**src/rtl/alu_issue_unit.sv**
```systemverilog
// Decodes a MIPS instruction to ALU control/operands, holds them for ISSUE_CYCLES, then returns the captured result over valid/ready.
// Optional feature macro ILLEGAL_TRAP_EN: adds o_out_illegal and forces result/taken to 0 for undecodable instructions.
module alu_issue_unit #(
    parameter int ISSUE_CYCLES = 1
) (
    input  logic        i_clk,
    input  logic        i_reset,
    input  logic        i_in_valid,
    output logic        o_in_ready,
    input  logic [31:0] i_instr,
    input  logic [31:0] i_rs_data,
    input  logic [31:0] i_rt_data,
    output logic [31:0] o_alu_a,
    output logic [31:0] o_alu_b,
    output logic [3:0]  o_alu_ctrl,
    input  logic [31:0] i_alu_w,
    input  logic        i_alu_zero,
    output logic        o_out_valid,
    input  logic        i_out_ready,
    output logic [31:0] o_out_result,
    output logic        o_out_taken
`ifdef ILLEGAL_TRAP_EN
    ,
    output logic        o_out_illegal
`endif
);
    localparam int CW = (ISSUE_CYCLES > 1) ? $clog2(ISSUE_CYCLES) : 1;
    localparam logic [CW-1:0] CNT_INIT = CW'(ISSUE_CYCLES - 1);

    typedef enum logic [1:0] {S_IDLE, S_EXEC, S_DONE} state_t;
    typedef enum logic [1:0] {BR_NONE, BR_EQ, BR_NE} br_t;

    state_t         r_state, w_next;
    br_t            r_br, w_br;
    logic [CW-1:0]  r_cnt;
    logic [31:0]    r_alu_a, r_alu_b, w_alu_a, w_alu_b;
    logic [3:0]     r_alu_ctrl, w_alu_ctrl;
    logic [31:0]    r_out_result;
    logic           r_out_taken;
    logic           w_accept, w_capture, w_taken;

    logic [5:0]     w_op, w_funct;
    logic [4:0]     w_shamt;
    logic [31:0]    w_simm, w_zimm;
    logic [9:0]     w_unused_fields;

    assign w_op            = i_instr[31:26];
    assign w_funct         = i_instr[5:0];
    assign w_shamt         = i_instr[10:6];
    assign w_simm          = {{16{i_instr[15]}}, i_instr[15:0]};
    assign w_zimm          = {16'b0, i_instr[15:0]};
    assign w_unused_fields = i_instr[25:16];

    always_comb begin
        w_alu_ctrl = 4'hF;
        w_alu_a    = '0;
        w_alu_b    = '0;
        w_br       = BR_NONE;
        case (w_op)
            6'h00: begin
                w_alu_a = i_rs_data;
                w_alu_b = i_rt_data;
                case (w_funct)
                    6'h20: w_alu_ctrl = 4'h2;
                    6'h21: w_alu_ctrl = 4'h8;
                    6'h22: w_alu_ctrl = 4'h6;
                    6'h23: w_alu_ctrl = 4'h9;
                    6'h24: w_alu_ctrl = 4'h0;
                    6'h25: w_alu_ctrl = 4'h1;
                    6'h26: w_alu_ctrl = 4'hA;
                    6'h27: w_alu_ctrl = 4'hC;
                    6'h2A: w_alu_ctrl = 4'h7;
                    6'h2B: w_alu_ctrl = 4'hB;
                    6'h00: begin w_alu_ctrl = 4'h3; w_alu_a = {27'b0, w_shamt}; end
                    6'h02: begin w_alu_ctrl = 4'h4; w_alu_a = {27'b0, w_shamt}; end
                    6'h03: begin w_alu_ctrl = 4'hD; w_alu_a = {27'b0, w_shamt}; end
                    6'h04: begin w_alu_ctrl = 4'h3; w_alu_a = {27'b0, i_rs_data[4:0]}; end
                    6'h06: begin w_alu_ctrl = 4'h4; w_alu_a = {27'b0, i_rs_data[4:0]}; end
                    6'h07: begin w_alu_ctrl = 4'hD; w_alu_a = {27'b0, i_rs_data[4:0]}; end
                    default: begin w_alu_a = '0; w_alu_b = '0; end
                endcase
            end
            6'h08: begin w_alu_ctrl = 4'h2; w_alu_a = i_rs_data; w_alu_b = w_simm; end
            6'h09: begin w_alu_ctrl = 4'h8; w_alu_a = i_rs_data; w_alu_b = w_simm; end
            6'h0A: begin w_alu_ctrl = 4'h7; w_alu_a = i_rs_data; w_alu_b = w_simm; end
            6'h0B: begin w_alu_ctrl = 4'hB; w_alu_a = i_rs_data; w_alu_b = w_simm; end
            6'h0C: begin w_alu_ctrl = 4'h0; w_alu_a = i_rs_data; w_alu_b = w_zimm; end
            6'h0D: begin w_alu_ctrl = 4'h1; w_alu_a = i_rs_data; w_alu_b = w_zimm; end
            6'h0E: begin w_alu_ctrl = 4'hA; w_alu_a = i_rs_data; w_alu_b = w_zimm; end
            6'h0F: begin w_alu_ctrl = 4'hE; w_alu_b = w_zimm; end
            6'h04: begin w_alu_ctrl = 4'h6; w_alu_a = i_rs_data; w_alu_b = i_rt_data; w_br = BR_EQ; end
            6'h05: begin w_alu_ctrl = 4'h6; w_alu_a = i_rs_data; w_alu_b = i_rt_data; w_br = BR_NE; end
            default: ;
        endcase
    end

    always_ff @(posedge i_clk) begin
        if (i_reset) r_state <= S_IDLE;
        else         r_state <= w_next;
    end

    always_comb begin
        w_next = r_state;
        case (r_state)
            S_IDLE:  if (i_in_valid) w_next = S_EXEC;
            S_EXEC:  if (r_cnt == '0) w_next = S_DONE;
            S_DONE:  if (i_out_ready) w_next = S_IDLE;
            default: w_next = S_IDLE;
        endcase
    end

    assign w_accept  = (r_state == S_IDLE) && i_in_valid;
    assign w_capture = (r_state == S_EXEC) && (r_cnt == '0);
    assign w_taken   = (r_br == BR_EQ) ? i_alu_zero :
                       (r_br == BR_NE) ? ~i_alu_zero : 1'b0;

    // Code 1111 is produced only for undecodable instructions, so it doubles as the illegal marker.
    always_ff @(posedge i_clk) begin
        if (i_reset) begin
            r_alu_a      <= '0;
            r_alu_b      <= '0;
            r_alu_ctrl   <= '0;
            r_br         <= BR_NONE;
            r_cnt        <= '0;
            r_out_result <= '0;
            r_out_taken  <= 1'b0;
`ifdef ILLEGAL_TRAP_EN
            o_out_illegal <= 1'b0;
`endif
        end else if (w_accept) begin
            r_alu_a    <= w_alu_a;
            r_alu_b    <= w_alu_b;
            r_alu_ctrl <= w_alu_ctrl;
            r_br       <= w_br;
            r_cnt      <= CNT_INIT;
`ifdef ILLEGAL_TRAP_EN
            o_out_illegal <= 1'b0;
`endif
        end else if (w_capture) begin
`ifdef ILLEGAL_TRAP_EN
            r_out_result  <= (r_alu_ctrl == 4'hF) ? '0 : i_alu_w;
            r_out_taken   <= (r_alu_ctrl == 4'hF) ? 1'b0 : w_taken;
            o_out_illegal <= (r_alu_ctrl == 4'hF);
`else
            r_out_result <= i_alu_w;
            r_out_taken  <= w_taken;
`endif
        end else if (r_state == S_EXEC) begin
            r_cnt <= r_cnt - 1'b1;
        end
    end

    assign o_in_ready   = (r_state == S_IDLE);
    assign o_out_valid  = (r_state == S_DONE);
    assign o_alu_a      = r_alu_a;
    assign o_alu_b      = r_alu_b;
    assign o_alu_ctrl   = r_alu_ctrl;
    assign o_out_result = r_out_result;
    assign o_out_taken  = r_out_taken;
endmodule

```
**config.mk**
```make
export PLATFORM = ihp-sg13g2
export DESIGN_NAME = alu_issue_unit
export DESIGN_NICKNAME = d
export VERILOG_FILES = /design/src/rtl/alu_issue_unit.sv
export SDC_FILE = /design/constraint.sdc
export NUM_CORES = 1
export LEC_CHECK = 0
export BUFFER_PORTS_ARGS = -buffer_cell sg13g2_buf_2
export CAP_MARGIN = 20
export CORE_ASPECT_RATIO = 1.2
export CORE_MARGIN = 24
export CORE_UTILIZATION = 49
export DETAILED_ROUTE_END_ITERATION = 8
export PLACE_DENSITY_LB_ADDON = 0.2
export SLEW_MARGIN = 20
export SYNTH_ARGS = -nofsm -noshare
export SYNTH_HDL_FRONTEND = slang
export SYNTH_SLANG_ARGS = --single-unit
```
**constraint.sdc**
```tcl
create_clock -name i_clk -period 1.7 [get_ports i_clk]
set_clock_uncertainty 0.1 [all_clocks]
set_input_delay 0.255 -clock i_clk [delete_from_list [all_inputs] [get_ports i_clk]]
set_output_delay 0.255 -clock i_clk [all_outputs]
set_load 0.02 [all_outputs]
```
# Word level (Yosys, flattened, before mapping)
# Index checks and enable logic that the tools add are counted.
# classes
n_eq_ne,32
n_bitwise,4
addsub,1
muxes,13
n_reduce_logical,20
# ops
cell,n
$pmux W32 S4,1
$pmux W32 S3,1
$pmux W32 S2,1
$eq A6 B6 Y1 const B,10
$pmux W4 S13,1
$eq A6 B4 Y1 const B,8
$pmux W4 S10,1
$mux W32,1
$eq A6 B3 Y1 const B,5
$reduce_or A16 Y1,1
$eq A6 B2 Y1 const B,2
$logic_not A6 Y1,2
$reduce_or A10 Y1,1
$reduce_or A2 Y1,5
$reduce_or A9 Y1,1
$reduce_or A4 Y1,2
$mux W2,3
$pmux W2 S3,1
$reduce_or A3 Y1,2
$eq A2 B1 Y1 const B,2
$eq A2 B2 Y1 const B,2
$ne A2 B2 Y1 const B,2
$not A1 Y1,4
$pmux W2 S2,1
7 further kinds,10
# totals
ff_bits,106
output_inout_bits,103
wordCells,78

# Logic depth before layout (Yosys ltp)
# Gate-level depths: netlist of run 1.
# depth
depth_word,4
depth_mapped,9
mapped_depth_nobuf,5

# Worst setup path after synthesis of run 1
# OpenSTA, ideal clock, no wires.
# synth_timing
kind,in2reg
startpoint,input i_instr[28]
endpoint,"register r_alu_a[12], in the netlist o_alu_a[12]"
arrival_time_ps,1088
t_required_ps,1474
setup_slack_ps,386
path_stages,9
setup_ps,126
cell_sequence,buf_8 > nor4_2 > and2_1 > buf_8 > a22oi_1 > nand2b_2 > buf_8 > buf_16 > o21ai_1
# synth_via
elab_chain_len,3
elab_cells_between_ends,12
cone_classes,eq/ne: 9; mux: 1; reduce/logical: 2
# synth_lines
element,line,text
"start, declared",10,"input logic [31:0] i_instr,"
$eq A6 B3 Y1 / $eq A6 B4 Y1 (equally long branches),59,case (w_op)
$reduce_or A9 Y1 (no line),--,
$pmux W32 S2 *,59,
"end signal, assigned",131,r_alu_a <= w_alu_a;
"end, declared",36,"logic [31:0] r_alu_a, r_alu_b, w_alu_a, w_alu_b;"
# Every way passes the cells marked *; elsewhere a longest branch is shown, timed or not.
# A chain may end at the register's enable or synchronous reset.

# Worst setup path in the final report of run 1
# layout_timing
startpoint,register r_state[0]
endpoint,"register r_alu_b[9], in the netlist o_alu_b[9]"
# layout_via
elab_chain_len,2
# layout_lines
element,line,text
"start, declared",33,"state_t r_state, w_next;"
"start signal, assigned",99,else r_state <= w_next;
$logic_not A2 Y1,112,assign w_accept = (r_state == S_IDLE) && i_in_valid;
$logic_and A1 B1 Y1,112,
"end signal, assigned",132,r_alu_b <= w_alu_b;
"end, declared",36,
# No other way between the ends.

==> results of run 1 <==
## flip-flops by register name, indices dropped and copies added (netlist names)
signal and flops:
o_alu_a 32, o_alu_b 32, o_alu_ctrl 4, o_out_result 32, o_out_taken 1, r_br 2, r_cnt 1, r_state 2
## metrics by stage
stage / util / instances / worst slack, ns / area, sq um / hold WS [ns]
final: 0.692 / 929 / 0.333 / 12800 / 0.0280
after global routing: 0.692 / 929 / 0.209 / 12800 / 0.00686
after CTS: 0.691 / 928 / 0.339 / 12800 / 0.0121
after detailed placement: 0.648 / 905 / 0.160 / 12000 / 0.177
after global placement: 0.648 / 905 / 0.220 / 12000 / 0.172
after floorplan: - / 669 / 0.386 / 10000 / 0.156
## area by class of cell
type                            instances  area [sq um]  area share
Inverter                               33           180      0.0141
Tie cell                              106           769      0.0602
Clock buffer                           17           749      0.0587
Multi-Input combinational cell        375          3320       0.260
Timing Repair Buffer                  286          2530       0.198
Sequential cell                       106          5190       0.406
Clock inverter                          6          32.7     0.00256
## power breakdown
part,total (uW),switching (uW),internal (uW)
clock,2140,726,1420
sequential,3560,39.7,3520
combinational,551,333,218
## cell usage in the layout, fill, tap and decap left out
master	netlist	final
buf_2	13	230
o21ai_1	106	106
dfrbpq_1	106	106
tiehi	1	106
nand2_1	103	103
a21oi_1	88	88
buf_1	25	53
inv_1	33	39
buf_16	2	16
a22oi_1	15	15
nor2_1	11	11
nor2b_1	7	7
nand2b_1	7	7
nor3_1	6	6
and2_1	6	6
and3_1	4	4
nor4_1	4	4
a221oi_1	4	4
or2_1	3	3
buf_8	7	3
a21o_1	2	2
nand3_1	2	2
a21oi_2	2	2
nor2_2	1	1
nor4_2	1	1
nand2b_2	1	1
nor3_2	1	1
and4_1	1	1
dlygate4sd3_1	0	1
## timing repair
action | in CTS | in global routing
endpoints found under the hold margin | 0 | 1
hold buffers | 0 | 1
setup endpoints to repair | 0 | 0
## final timing paths
path	start	end	slack, ns	cells after the start
min	i_alu_w[1]	o_out_result[1]	0.03	3
min reg2reg	o_alu_a[10]	o_alu_a[10]	0.18	2
max reg2reg	r_state[0]	o_alu_b[9]	0.33	6
max	r_state[0]	o_alu_b[9]	0.33	6
## worst max-delay path: stages, from the launching register on
cell	delay, ns
dfrbpq_1	0.20
nor2_1	0.11
and2_1	0.23
buf_1	0.20
buf_1	0.21
o21ai_1	0.10
a21oi_1	0.08
## per-layer routing
layer	up-vias	GRT usage	wire length (um)	part of all wire
Metal1	2611	-	-	-
Metal2	2145	0.231	12800	0.53
Metal3	104	0.144	10500	0.44
Metal4	0	0	601	0.025
Metal5	-	0	0	0
## kinds of logic after synthesis
group | share of synthesized area
compound gates | 0.219
simple gates | 0.138
flops | 0.560
buf+inv | 0.0823
other cells | 0.000782
## cells in the mapped netlist (all sizes together)
cell    number  area [sq um]
or2          3          27.2
a21o         2          25.4
nor2b        7          63.5
and4         1          14.5
dfrbpq     106          5190
tiehi        1          7.26
nand2b       8          78.0
a21oi       90           827
and3         4          50.8
a22oi       15           163
and2         6          54.4
nand2      103           748
nor3         7          70.8
buf         49           584
nor2        12          90.7
nor4         5          65.3
o21ai      106           962
inv         33           180
nand3        2          18.1
a221oi       4          58.1
==> impl_metrics.py, run 1 <==
metrics = {
    "timing": {
        "drv_fanout": 1,
        "fin_tns_setup_ns": 0,
        "report.final.slew_viol_count": 0,
        "tightest_slew_ns": 0.298,
        "final_min_period_over_clock_period": 0.804,
        "fin_crit_ns": 1.37,
        "rsz_0062_raised_after_global_routing": "no",
        "clock.fmax_ghz": 0.731,
        "relSlewSlack": 0.881,
        "setup_viol": 0,
        "final_hold_viol_count": 0,
    },
    "synthesis": {
        "mappedNetlistArea_sq_um": 9280,
        "synth_seq_area_share": 0.560,
        "yosysWarnings": 1,
        "netlist_instances": 564,
        "synthesis.area_per_instance_sq_um": 16.5,
        "ys_types": 29,
        "synth_seq_cells": 106,
    },
    "drt": {
        "detailedRoute.firstPassIterationCount": 4,
        "route.vias.total": 4860,
        "detailedRoute.firstIterationViolations": 245,
        "vias_per_cell": 5.23,
        "drt-wirelength-per-cell_um": 25.7,
        "final_routed_wirelength_um": 23900,
        "ant_nets": 0,
        "route.detailed.drc": 0,
    },
    "cells_and_area": {
        "design.final.nets": 1058,
        "layout-drive-gt1-share": 0.274,
        "p_r_area_growth_vs_syn_pct": 37.7,
        "antenna-diode-count": 0,
        "n_fill_cell": 931,
    },
    "die": {
        "starting_density_of_the_core": 0.503,
        "fp-row-count": 39,
        "area_of_the_die_sq_um": 34500,
        "fp.dieH_um": 199,
        "n_tap_cell": 0,
        "design.portCount": 236,
        "core_box_area_sq_um": 18500,
        "die_width_um": 174,
    },
    "critical_path": {
        "worstSetupEndpointType": "flip-flop",
        "critPathKind": "flip-flop to flip-flop",
        "critPathMaxFanout": 8,
        "arrival_ns": 1.43,
        "cp.required_ns": 1.76,
        "type_of_origin_of_the_critical_path": "flip-flop",
    },
    "grt": {
        "grt_antenna_before_repair": 0,
        "first_global_vias": 5028,
        "global_route.usage.total": 0.0912,
        "grt_start_max_net_pins": 17,
        "grt_remaining_overflow": 0,
        "global_route_wire_length_before_repair_um": 35500,
    },
    "cts": {
        "clock_tree_from_tritoncts": "built",
        "cts_setup_buffers": 0,
        "cts-root-to-sink-buffers": 2,
        "h-tree-depth": 4,
        "tritoncts.num_buffers": 17,
        "clock_latency_ns": 0.29,
        "cts.reportedPaths.clkPinSlew_ns": 0.03,
        "post_cts_resize_count": 0,
        "clockRootBuffer": "buf_8",
        "clock-sinks": 106,
    },
    "outcome": {
        "status": "complete, but fails checks",
        "failing_checks": "fanout limit",
    },
    "place": {
        "post-dp-hpwl_um": 19800,
        "port_buffers": 225,
        "finalWeightedCongestion": 0.598,
    },
    "pwr": {
        "irDropWorstVdd_mv": 36.0,
        "p_total_uw": 6260,
        "leakage_uw": 0.430,
        "power_density_of_the_placed_cells_nw_per_um2": 490,
    },
    "min_path": {
        "hold_path.class": "input port to flip-flop",
    },
    "flow_run": {
        "number_of_max_cap_violations": 0,
    },
}
Power figures use the tool's default switching activity.
==> inputs of run 2 (changes only) <==
--- a/config.mk
+++ b/config.mk
@@ -9,7 +9,7 @@
 export CAP_MARGIN = 20
 export CORE_ASPECT_RATIO = 1.2
 export CORE_MARGIN = 24
-export CORE_UTILIZATION = 49
+export CORE_UTILIZATION = 45
 export DETAILED_ROUTE_END_ITERATION = 8
 export PLACE_DENSITY_LB_ADDON = 0.2
 export SLEW_MARGIN = 20
==> constraint.sdc (replaced) <==
create_clock -name i_clk -period 1.22 [get_ports i_clk]
set_clock_uncertainty 0.1 [all_clocks]
set_input_delay 0.183 -clock i_clk [delete_from_list [all_inputs] [get_ports i_clk]]
set_output_delay 0.183 -clock i_clk [all_outputs]
set_load 0.02 [all_outputs]
==> impl_metrics.py, run 2 (same netlist as run 1, synthesis figures left out) <==
metrics = {
    "outcome": {
        "status": "complete, but fails checks",
        "failing_checks": "fanout limit",
    },
    "grt": {
        "grt_remaining_overflow": 0,
        "global_route_wire_length_before_repair_um": 40900,
        "grt_antenna_before_repair": 0,
        "grt_start_max_net_pins": 17,
        "first_global_vias": 5755,
        "global_route.usage.total": 0.0993,
    },
    "cts": {
        "clock_latency_ns": 0.29,
        "clock_tree_from_tritoncts": "built",
        "tritoncts.num_buffers": 17,
        "h-tree-depth": 4,
        "clockRootBuffer": "buf_8",
        "clock-sinks": 106,
        "cts.reportedPaths.clkPinSlew_ns": 0.03,
        "cts-root-to-sink-buffers": 2,
    },
    "cells_and_area": {
        "finish.cell_count_without_fillers": 1052,
        "p_r_area_growth_vs_syn_pct": 60.0,
        "n_fill_cell": 824,
        "mostFrequentLayoutCell": "buf_2",
        "layout-drive-gt1-share": 0.286,
        "mostFrequentLayoutCells": "buf_2, o21ai_1, dfrbpq_1, tiehi, nand2_1",
        "design.final.nets": 1181,
        "antenna-diode-count": 0,
    },
    "timing": {
        "relSlewSlack": 0.910,
        "tightest_slew_ns": 0.226,
        "report.final.slew_viol_count": 0,
        "drv_fanout": 1,
        "final_min_period_over_clock_period": 0.948,
        "clock.fmax_ghz": 0.865,
        "setup_ws_ns": 0.0635,
        "fin_crit_ns": 1.16,
        "final_hold_viol_count": 0,
        "setup_viol": 0,
    },
    "die": {
        "area_of_the_die_sq_um": 36800,
        "starting_density_of_the_core": 0.468,
        "fp-row-count": 40,
        "fp.dieH_um": 205,
        "design.portCount": 236,
        "core_box_area_sq_um": 19800,
        "n_tap_cell": 0,
        "die_width_um": 179,
    },
    "place": {
        "place_inst": 928,
        "port_buffers": 225,
        "finalWeightedCongestion": 0.583,
        "post-dp-hpwl_um": 20500,
        "pre_cts_slack_ns": -0.109,
    },
    "drt": {
        "final_routed_wirelength_um": 27500,
        "drt-wirelength-per-cell_um": 26.2,
        "metal3WireLength_um": 11500,
        "detailedRoute.firstPassIterationCount": 5,
        "route.detailed.drc": 0,
        "vias_per_cell": 5.30,
        "ant_nets": 0,
        "wl_metal2_um": 14900,
        "detailedRoute.firstIterationViolations": 374,
        "metal4RoutedLength_um": 1160,
        "route.vias.total": 5572,
    },
    "critical_path": {
        "critPathKind": "flip-flop to flip-flop",
        "critical-path-slowest-cell": "dfrbpq_1",
        "worstSetupEndpointType": "flip-flop",
        "cp.required_ns": 1.29,
        "ff2ff_path_depth": 7,
        "cpPeakStageDelay_ns": 0.19,
        "critPathMaxFanout": 8,
        "arrival_ns": 1.23,
        "crit_chain": "buf_1 > nand2b_1 > or2_1 > buf_2 > buf_4 > nand2_1 > a21oi_1",
        "type_of_origin_of_the_critical_path": "flip-flop",
    },
    "pwr": {
        "relative_contribution_of_the_clock_network_to_total_power": 0.332,
        "leakage_uw": 0.451,
        "power.share.combinational": 0.116,
        "swShare": 0.177,
        "intPower_uw": 7400,
        "switching_power_uw": 1600,
        "sequential_cell_fraction_of_total_power": 0.552,
        "irDropWorstVdd_mv": 10.9,
        "power_density_of_the_placed_cells_nw_per_um2": 606,
    },
    "min_path": {
        "hold_depth": 3,
        "hold_path.class": "input port to flip-flop",
    },
    "flow_run": {
        "number_of_max_cap_violations": 0,
    },
}
run 2: cell types whose count changed in the layout (fill, tap and decap cells not counted), moves of 2 or more:
cell           delta
buf_2            +20
nand2_2           +2
buf_4             +8
nand2_1           -2
dlygate4sd3_1    +98
buf_1            -14
nor2_1            -3
nor2_2            +3
buf_8            +11
run 2: power by group through the flow:
stage	Combinational (uW)	Sequential [uW]	Clock [uW]
after floorplan	325	5090	0
after global placement	797	5000	0
after detailed placement	815	5000	0
after CTS	1010	4960	3050
after global routing	1130	4970	3160
final	1050	4970	2990
run 2: worst max-delay path, delay by kind of cell (launching register included):
kind            cells  cell delay (ns)
compound gates      1             0.10
flops               1             0.19
buf+inv             3             0.36
simple gates        3             0.28
run 2: final timing paths:
check / start / end / slack, ns
max: r_state[1] / o_out_result[5] / 0.06
min: i_instr[0] / o_alu_b[0] / 0.02
max reg2reg: r_state[1] / o_out_result[5] / 0.06
min reg2reg: o_alu_a[26] / o_alu_a[26] / 0.18
run 2: repair_timing:
action,in CTS,in global routing
hold endpoints to repair,95,0
gates cloned,0,0
setup endpoints to repair,2,65
resized for setup,1,12
setup buffers,0,2
pin swaps,0,1
hold buffers,99,0
run 2: layout make-up:
cell class              count  area (sq um)  area share
clock buffers              17           749      0.0505
inverters                  33           180      0.0121
repair buffers            409          4590       0.309
multi-input cells         375          3340       0.225
clock inverters             6          32.7     0.00220
tie cells                 106           769      0.0518
flip-flops and latches    106          5190       0.350
run 2: per-layer routing:
metal,global-route usage,up-vias,part of all wire
Metal2,0.264,2510,0.54
Metal1,-,2864,-
Metal4,0.00109,2,0.042
Metal3,0.145,196,0.42
Metal5,0,-,0.00029
run 2: through the flow:
stage	area, sq um	total power, uW	hold WS [ns]	TNS [ns]	utilization
after global routing	14900	9270	0.0165	-0.00501	0.750
after global placement	12400	5800	0.171	-1.72	0.626
final	14900	9000	0.0185	0	0.750
after CTS	14800	9020	0.0000650	0	0.747
after detailed placement	12400	5820	0.176	-3.51	0.626
after floorplan	10000	5410	0.156	-0.379	-
==> inputs of run 3 (changes only) <==
--- a/config.mk
+++ b/config.mk
@@ -9,7 +9,8 @@
 export CAP_MARGIN = 20
 export CORE_ASPECT_RATIO = 1.2
 export CORE_MARGIN = 24
-export CORE_UTILIZATION = 45
+export CORE_UTILIZATION = 46
+export CTS_BUF_LIST = sg13g2_buf_4 sg13g2_buf_8
 export DETAILED_ROUTE_END_ITERATION = 8
 export PLACE_DENSITY_LB_ADDON = 0.2
 export SLEW_MARGIN = 20
==> impl_metrics.py, run 3 (same netlist as run 1, synthesis figures left out) <==
metrics = {
    "drt": {
        "ant_nets": 0,
        "route.vias.total": 4967,
        "vias_per_cell": 5.21,
        "detailedRoute.firstIterationViolations": 194,
        "final_routed_wirelength_um": 24200,
        "detailedRoute.firstPassIterationCount": 4,
        "drt-wirelength-per-cell_um": 25.4,
        "route.detailed.drc": 0,
    },
    "cells_and_area": {
        "p_r_area_growth_vs_syn_pct": 39.0,
        "finish.cell_count_without_fillers": 954,
        "design.final.nets": 1083,
        "multi_input_area_sq_um": 3320,
        "final_core_utilization": 0.658,
        "postLayoutCellArea_sq_um": 12900,
        "mostFrequentLayoutCell": "buf_2",
        "antenna-diode-count": 0,
        "layout-drive-gt1-share": 0.304,
        "n_fill_cell": 1034,
        "layout.area.seq_sq_um": 5190,
        "mostFrequentLayoutCells": "buf_2, o21ai_1, dfrbpq_1, tiehi, nand2_1",
    },
    "outcome": {
        "failing_checks": "fanout limit",
        "status": "complete, but fails checks",
    },
    "cts": {
        "clock_latency_ns": 0.23,
        "cts.reportedPaths.clkPinSlew_ns": 0.03,
        "cts-root-to-sink-buffers": 2,
        "clockRootBuffer": "buf_8",
        "h-tree-depth": 4,
        "clock_tree_from_tritoncts": "built",
        "clock-sinks": 106,
        "tritoncts.num_buffers": 17,
    },
    "grt": {
        "grt_remaining_overflow": 0,
        "global_route_wire_length_before_repair_um": 35600,
        "first_global_vias": 5081,
        "grt_start_max_net_pins": 17,
        "grt_antenna_before_repair": 0,
        "global_route.usage.total": 0.0886,
    },
    "die": {
        "n_tap_cell": 0,
        "design.portCount": 236,
        "starting_density_of_the_core": 0.474,
        "fp-row-count": 40,
        "core_box_area_sq_um": 19600,
        "fp.dieH_um": 204,
        "area_of_the_die_sq_um": 36200,
        "die_width_um": 178,
    },
    "critical_path": {
        "cp.required_ns": 1.23,
        "type_of_origin_of_the_critical_path": "flip-flop",
        "worstSetupEndpointType": "flip-flop",
        "critPathKind": "flip-flop to flip-flop",
        "critPathMaxFanout": 8,
        "reg2reg_setup_slack_ns": 0.09,
        "arrival_ns": 1.13,
    },
    "pwr": {
        "leakage_uw": 0.492,
        "irDropWorstVdd_mv": 25.3,
        "power_density_of_the_placed_cells_nw_per_um2": 594,
    },
    "timing": {
        "fin_crit_ns": 1.13,
        "report.final.slew_viol_count": 0,
        "final_min_period_over_clock_period": 0.925,
        "drv_fanout": 1,
        "clock.fmax_ghz": 0.886,
        "holdWs_ns": 0.0220,
        "final_hold_viol_count": 0,
        "relSlewSlack": 0.894,
        "setup_viol": 0,
        "tightest_slew_ns": 0.266,
        "rsz_0062_raised_after_global_routing": "no",
        "setup_ws_ns": 0.0910,
    },
    "min_path": {
        "hold_path.class": "input port to flip-flop",
    },
    "place": {
        "pre_cts_slack_ns": -0.0820,
        "post_dp_cell_area_sq_um": 12400,
        "place_inst": 927,
        "post-dp-hpwl_um": 20300,
        "finalWeightedCongestion": 0.607,
        "port_buffers": 225,
    },
    "flow_run": {
        "number_of_max_cap_violations": 0,
    },
}
-- run 3: changes by cell type in the layout (fill, tap and decap cells not counted), moves of 2 or more --
cell | previous run | this run
buf_2 | 250 | 245
nand2_1 | 101 | 103
nor2_1 | 8 | 10
nor2_2 | 4 | 2
buf_8 | 14 | 32
buf_16 | 16 | 0
dlygate4sd3_1 | 99 | 2
buf_4 | 8 | 5
nand2_2 | 2 | 0
buf_1 | 39 | 44
-- run 3: area by class of cell --
class / count / area share
Clock buffer: 17 / 0.0311
Sequential cell: 106 / 0.403
Clock inverter: 6 / 0.00253
Multi-Input combinational cell: 375 / 0.258
Tie cell: 106 / 0.0596
Inverter: 33 / 0.0139
Timing Repair Buffer: 311 / 0.233
-- run 3: report_power, final --
part	internal (uW)	switching, uW
registers	4900	51.9
logic	354	483
clock network	1030	831
total	6290	1370
-- run 3: worst paths after layout --
kind,to,startpoint,depth (start not counted)
worst min register to register,o_alu_a[30],o_alu_a[30],2
worst max-delay path,o_out_result[29],r_state[1],7
worst max register to register,o_out_result[29],r_state[1],7
worst min-delay path,o_out_result[25],i_alu_w[25],3
-- run 3: worst max-delay path: stages (launching register included) --
cell and delay, ns:
dfrbpq_1 0.18, buf_1 0.09, nand2b_1 0.10, or2_1 0.14, buf_8 0.11, buf_2 0.12
nand2_1 0.08, a21oi_1 0.08
-- run 3: timing repair --
action	CTS	global route
hold endpoints to repair	2	0
gates resized for setup	1	11
hold buffers	2	0
setup buffers	0	2
pin swaps	0	2
endpoints found under the setup margin	11	56
-- run 3: per-layer routing --
| layer | track usage | routed length, um | vias to the layer above | part of all wire |
|---|---|---|---|---|
| Metal3 | 0.141 | 10800 | 108 | 0.45 |
| Metal4 | 0.000616 | 509 | 2 | 0.021 |
| Metal1 | - | - | 2673 | - |
| Metal2 | 0.220 | 12900 | 2184 | 0.53 |
| Metal5 | 0 | 2 | - | 0.000082 |
-- run 3: stage by stage --
step	TNS, ns	total power, uW
2_1_floorplan	-0.379	5410
3_3_place_gp	-1.07	5800
3_5_place_dp	-2.19	5830
4_1_cts	0	7690
5_1_grt	0	7910
6_report	0	7660
